--- src/rtl/core_pkg.sv ---
// Shared core definitions: register-file defaults, x0 index, register index type, opcodes.
// Latency: none (declarations only).
// Backpressure: none (declarations only).
package core_pkg;

   // Default datapath width and register count for the integer register file
   localparam int XLEN_DEF  = 64;
   localparam int NREGS_DEF = 32;
   localparam int REG_AW    = $clog2(NREGS_DEF);

   // Architectural zero register; reads are hardwired to 0, writes are discarded
   localparam int REG_ZERO  = 0;

   // Register index as seen by decode for the default register count
   typedef logic [REG_AW-1:0] reg_idx_t;

   // Processor-level opcode that halts the core
   localparam logic [6:0] OP_HALT = 7'b1111111;

endpackage

--- src/rtl/regfile_read_port.sv ---
// One combinational read port: index mux, write-first bypass, x0 forcing, pending-write flag.
// Latency: zero cycles, purely combinational from address/write-back to data/busy.
// Backpressure: none; the busy flag feeds the scoreboard's stall instead of holding the port.
module regfile_read_port
   import core_pkg::*;
#(
   parameter int XLEN  = XLEN_DEF,
   parameter int NREGS = NREGS_DEF,
   parameter int AW    = $clog2(NREGS)
) (
   input  logic [AW-1:0]   rd_addr,
   input  logic [XLEN-1:0] reg_val [NREGS],
   input  logic [NREGS-1:0] busy_vec,
   input  logic            wr_en,
   input  logic [AW-1:0]   wr_addr,
   input  logic [XLEN-1:0] wr_data,
   output logic [XLEN-1:0] rd_data,
   output logic            rd_busy
);

   localparam logic [AW-1:0] ZERO_IDX = AW'(REG_ZERO);

   logic is_zero;
   logic wr_hit;

   // Select the stored value, let a same-cycle write-back win, and force x0 to read as zero
   always_comb begin
      is_zero = (rd_addr == ZERO_IDX);
      wr_hit  = wr_en && (wr_addr == rd_addr) && !is_zero;
      rd_data = reg_val[rd_addr];
      rd_busy = busy_vec[rd_addr];
      if (is_zero) begin
         rd_data = '0;
         rd_busy = 1'b0;
      end else if (wr_hit) begin
         // The bypassed value is the one the pending write was going to deliver
         rd_data = wr_data;
         rd_busy = 1'b0;
      end
   end

endmodule

--- src/rtl/regfile_scoreboard.sv ---
// Integer register file with per-register busy bits, RAW/WAW stall and reserved-register count.
// Latency: reads and stall are combinational; writes and reservations take effect at the next edge.
// Backpressure: stall asks the issue stage to hold; a reservation presented while stalled is dropped.
module regfile_scoreboard
   import core_pkg::*;
#(
   parameter int XLEN  = XLEN_DEF,
   parameter int NREGS = NREGS_DEF,
   parameter int NREAD = 2,
   parameter int AW    = $clog2(NREGS)
) (
   input  logic                        clk,
   input  logic                        rst_n,
   input  logic [NREAD*AW-1:0]         rd_addr,
   input  logic [NREAD-1:0]            rd_use,
   output logic [NREAD*XLEN-1:0]       rd_data,
   output logic [NREAD-1:0]            rd_busy,
   input  logic                        resv_en,
   input  logic [AW-1:0]               resv_addr,
   input  logic                        wr_en,
   input  logic [AW-1:0]               wr_addr,
   input  logic [XLEN-1:0]             wr_data,
   output logic                        stall,
   output logic [$clog2(NREGS+1)-1:0]  busy_count
);

   localparam int              CW       = $clog2(NREGS+1);
   localparam logic [AW-1:0]   ZERO_IDX = AW'(REG_ZERO);

   // Architectural state
   logic [XLEN-1:0]  mem_q [NREGS];
   logic [XLEN-1:0]  mem_d [NREGS];
   logic [NREGS-1:0] busy_q;
   logic [NREGS-1:0] busy_d;
   logic [CW-1:0]    cnt_q;
   logic [CW-1:0]    cnt_d;

   // Decoded control
   logic wr_act;      // write-back seen by the read bypass (suppressed while in reset)
   logic wr_we;       // write-back that actually updates a register
   logic wr_clr;      // write-back that retires an outstanding reservation
   logic raw;
   logic waw;
   logic resv_take;

   // A write-back arriving while reset is held must not leak onto the read ports
   assign wr_act = wr_en && rst_n;

   genvar g;
   generate
      for (g = 0; g < NREAD; g++) begin : g_rd
         regfile_read_port #(
            .XLEN  (XLEN),
            .NREGS (NREGS),
            .AW    (AW)
         ) u_rd (
            .rd_addr  (rd_addr[g*AW +: AW]),
            .reg_val  (mem_q),
            .busy_vec (busy_q),
            .wr_en    (wr_act),
            .wr_addr  (wr_addr),
            .wr_data  (wr_data),
            .rd_data  (rd_data[g*XLEN +: XLEN]),
            .rd_busy  (rd_busy[g])
         );
      end
   endgenerate

   // Hazard detection and the reservation accept decision
   always_comb begin
      wr_we     = wr_act && (wr_addr != ZERO_IDX);
      wr_clr    = wr_we && busy_q[wr_addr];
      raw       = |(rd_use & rd_busy);
      // Re-reserving a register whose write-back lands this cycle is safe: the old write retires first
      waw       = resv_en && (resv_addr != ZERO_IDX) && busy_q[resv_addr]
                  && !(wr_act && (wr_addr == resv_addr));
      stall     = raw || waw;
      resv_take = resv_en && !stall && (resv_addr != ZERO_IDX);
   end

   // Next register contents: only a nonzero write-back destination changes
   always_comb begin
      mem_d = mem_q;
      if (wr_we) begin
         mem_d[wr_addr] = wr_data;
      end
   end

   // Next busy vector: the clear is applied before the set so a same-register new reservation wins
   always_comb begin
      busy_d = busy_q;
      if (wr_we) begin
         busy_d[wr_addr] = 1'b0;
      end
      if (resv_take) begin
         busy_d[resv_addr] = 1'b1;
      end
      busy_d[ZERO_IDX] = 1'b0;
   end

   // Reserved-register count tracks set bits incrementally; retire and take in one edge cancel
   always_comb begin
      cnt_d = cnt_q;
      if (resv_take && !wr_clr) begin
         cnt_d = cnt_q + CW'(1);
      end else if (wr_clr && !resv_take) begin
         cnt_d = cnt_q - CW'(1);
      end
   end

   // State registers; reset empties the file and the scoreboard immediately
   always_ff @(posedge clk or negedge rst_n) begin
      if (!rst_n) begin
         for (int i = 0; i < NREGS; i++) begin
            mem_q[i] <= '0;
         end
         busy_q <= '0;
         cnt_q  <= '0;
      end else begin
         mem_q  <= mem_d;
         busy_q <= busy_d;
         cnt_q  <= cnt_d;
      end
   end

   assign busy_count = cnt_q;

endmodule

--- config.mk ---
export PLATFORM = asap7
export DESIGN_NAME = regfile_scoreboard
export DESIGN_NICKNAME = d
export VERILOG_FILES = /design/src/rtl/core_pkg.sv /design/src/rtl/regfile_read_port.sv /design/src/rtl/regfile_scoreboard.sv
export SDC_FILE = /design/constraint.sdc
export NUM_CORES = 2
export LEC_CHECK = 0
export BUFFER_PORTS_ARGS = -buffer_cell BUFx2_ASAP7_75t_R
export CORE_ASPECT_RATIO = 0.9
export CORE_MARGIN = 2
export CORE_UTILIZATION = 60
export CORNER = TC
export DETAILED_ROUTE_END_ITERATION = 10
export PLACE_DENSITY = 0.77
export SLEW_MARGIN = 5
export SYNTH_ARGS = -nofsm -noshare
export SYNTH_HDL_FRONTEND = slang
export SYNTH_HIERARCHICAL = 1
export SYNTH_MINIMUM_KEEP_SIZE = 0
export SYNTH_SLANG_ARGS = --single-unit
--- constraint.sdc ---
# times in ps, capacitances in fF
create_clock -name clk -period 590 [get_ports clk]
set_clock_uncertainty 15 [all_clocks]
set_input_delay 29.5 -clock clk [delete_from_list [all_inputs] [get_ports clk]]
set_output_delay 29.5 -clock clk [all_outputs]
set_load 3 [all_outputs]
==> results.md <==
* Worst setup path endpoint: rd_data[91]
* Hold path depth at 5
* Antenna diode count at 0
* Xor and xnor fraction of the mapped netlist area at 0.00142
* Synth Cell Area at approximately 2000 um^2
* Total Die Area at roughly 3800 um^2
* Final GP Congestion at 0.615
* Area growth from synthesis to layout at 7.72%
* Maxcap violations at 0
* Ys flop type: DFFASRHQNx1
* Setup crit start kind: input port
* 1st-iter DRT viols at approximately 5000
* Mapped Cells at 16600
* Simple-gate share of the synthesized area at 0.219
* Core footprint at between 3000 and 4000 um^2
* Failing checks: slew limit, setup timing
* Outcome: complete, but fails checks
* Max-slew violation count at 117
* Clock power frac at 0.281
* Port Buf Inserts at between 200 and 250
* Final nets at ~18000
* Worst-Skew Late Latency at about 130 ps
* Fin worst setup slack at -178 ps
* Minimum clock period at just under 800 ps
* Reg2reg end: busy_count[4]$_DFFE_PN0P_
* Initial Utilization at 0.603
* Die height at just under 60 um
* Post-Syn Area per Cell at 0.119 um^2
* Yosys warning count at 34
* Num Clock Sinks at 2021
* Fin. Hold Viols at 0
* First-pass GRT wire length at 82900 um
* Placed inst area at 2040 um^2
* Pwr Total at between 10 and 15 mW
* Gr usage total at 0.177
* Number of library cell types mapped by synthesis at 46
* Internal at 9.29 mW
* CP Max Fanout at around 110
* DIE WIDTH at 64.5 um
* Root Buffer: BUFx16f
* CTS clk-pin slew, worst paths at around 17 ps
* Sequential cell area at 766 um^2
* Worst VDD drop at ~0.0037 V
* GR Overflow Total at 0
* Final WL at just under 60000 um
* Register area share after synthesis at 0.388
* Pre-antenna DRT Iters at 5
* Max-slew headroom at -0.698
* H-tree depth at 3
* CTS buffer count at around 120
* Wire length per cell at roughly 3 um
* Worst r2r src: busy_q[19]$_DFF_PN0_
* Switch share at 0.323
* Post-synthesis adder-cell area fraction at 0.000103
* Compound-Gate Fraction of Synth Area at 0.270
* Dpl cells at approximately 18000
* Vias at 159000
* Setup Viol. Count Final at 13
* Yosys reg bits at just over 2000
* Fillers at between 15000 and 20000
* Largest net degree at the start of global routing at about 140
* Final std cells w/o fill at between 15000 and 20000
* Footprint of the multi-input gates at ~970 um^2
* Final instance area at ~2100 um^2
* Hold Path Class: in -> reg
* Seq pwr share at 0.394
* Main combinational cell family by area after synthesis: compound AO/OA/AOI/OAI gates
* Hold WS at ~24 ps
* Kind of critical path: in -> out
* P_leak at between 1000 and 1500 nW
* Vias in the first global route at between 100k and 150k
* Max clock buf depth at 4
* Post-synth ARST share at 1.00
* P_sw at ~4.4 mW
* Slew @ Worst Pin at 543 ps
* Fin util at 0.649
* DRT antenna net count at 0
* Power per cell area at 6440 nW/um^2
* Worst slack, placed at roughly 44 ps
* DRC at 0
* CTS tree: built
* FF-to-FF setup slack at roughly 8.2 ps
* Depth of the worst register-to-register path at 18
* Setup_tns at -1209 ps
* Combinational share of power at 0.325
* DP HPWL at 35700 um
* Maximum operating frequency at 1300 MHz
* Row cnt at roughly 200
* Crit path launch: rd_addr[5]
* Worst Path Arrival at roughly 720 ps
* Via-to-Cell Ratio at between 8 and 9
* IO Pins at 227
* Setup crit end kind: primary output
* Fraction of layout cells with a size suffix above 1 at 0.205
* Final worst path period share at 1.30
* Required time worst endpoint at 546 ps
[area by class of cell]
cell class,instances,share of cell area
clock inverters,54,0.00265
repair buffers,956,0.0421
multi-input cells,10200,0.456
well taps,605,0.00828
flip-flops and latches,2021,0.360
tie cells,2151,0.0442
clock buffers,164,0.0277
inverters,2871,0.0592
[power groups by stage]
stage / logic, mW / clock network (mW) / registers [mW]
after floorplan: 3.77 / 0 / 5.39
after global routing: 4.64 / 3.95 / 5.44
after detailed placement: 4.29 / 0 / 5.47
after global placement: 4.23 / 0 / 5.47
final: 4.46 / 3.86 / 5.40
after CTS: 4.38 / 3.83 / 5.39
[flip-flops by register name, summed over array words and instances, names as in the netlist]
name	flops
busy_q	31
mem_q	1984
busy_count	6
[logic make-up (layout without fill, tap and decap cells)]
| group | count (synthesis) | in the layout |
|---|---|---|
| AOI/OAI and AO/OA | 5297 | 5297 |
| and+or+nand+nor | 4931 | 4931 |
| buffers and inverters | 4364 | 4045 |
| DFF | 2021 | 2021 |
| xor gates and xnor gates | 17 | 17 |
| other | 2 | 2151 |
| adders and majority gates | 1 | 1 |
[worst min path at each step]
stage                     slack [ps]   startpoint                         to
after global placement            21        rst_n    mem_q[1599]$_DFFE_PN0P_
final                             24  wr_data[54]    mem_q[1270]$_DFFE_PN0P_
after detailed placement          21        rst_n    mem_q[1599]$_DFFE_PN0P_
after CTS                        0.6   wr_data[8]     mem_q[200]$_DFFE_PN0P_
after global routing              17   wr_data[8]     mem_q[200]$_DFFE_PN0P_
after floorplan                   -7        rst_n  busy_count[0]$_DFFE_PN0P_
[critical path: stages]
cell,delay [ps]
BUFx8,26
BUFx12f,59
BUFx24,32
BUFx24,36
AND2x2,98
AO21x1,25
AO222x2,45
OAI21x1,13
OA22x2,34
AOI21x1,18
BUFx2,35
[synth_stat cells, types with 5 or more instances]
cell,count,area (um^2)
AO21x1,3437,301
INVx1,2867,125
DFFASRHQNx1,2021,766
NOR2x1,1870,164
BUFx2,1319,96.2
AND2x2,1292,113
OA211x2,947,110
NAND2x1,905,79.2
OR3x1,505,44.2
AND3x1,208,18.2
AO22x1,172,22.6
OA21x2,147,15.0
AO221x1,136,19.8
BUFx3,129,11.3
AO32x1,111,12.9
OR2x2,93,8.14
AO222x2,68,11.9
AOI22x1,65,9.48
OAI21x1,61,7.12
OAI22x1,60,8.75
AOI221x1,44,8.98
OA22x2,28,4.08
OR4x1,28,2.86
BUFx6f,23,3.35
NOR3x1,20,3.21
AOI21x1,17,1.98
BUFx4f,14,1.63
XOR2x2,10,1.60
XNOR2x1,5,0.875
[routing by layer]
layer	part of all wire	wire length (um)	up-vias	GRT usage
M7	0	0	-	0
M6	0.0031	180	2	0.00346
M5	0.042	2440	86	0.0437
M4	0.21	12400	1518	0.0712
M3	0.46	26600	16900	0.345
M2	0.28	16500	85200	0.412
M1	-	-	55100	-
[cell usage in the layout, fill, tap and decap left out, types with 196 or more instances in the layout]
cell type / instances
AND2x2: 1291
AND3x1: 208
AO21x1: 3437
BUFx2: 593
BUFx3: 196
DFFASRHQNx1: 2021
INVx1: 2858
NAND2x1: 904
NOR2x1: 1870
OA211x2: 947
OR3x1: 505
TIEHIx1: 2021
[repair_timing]
action                                  CTS  global route
setup buffers                             0             5
gates resized for setup                   0            11
hold buffers                            370             0
setup endpoints to repair                 0            13
endpoints found under the hold margin  2474             0
(Power assumes the default switching activity.)
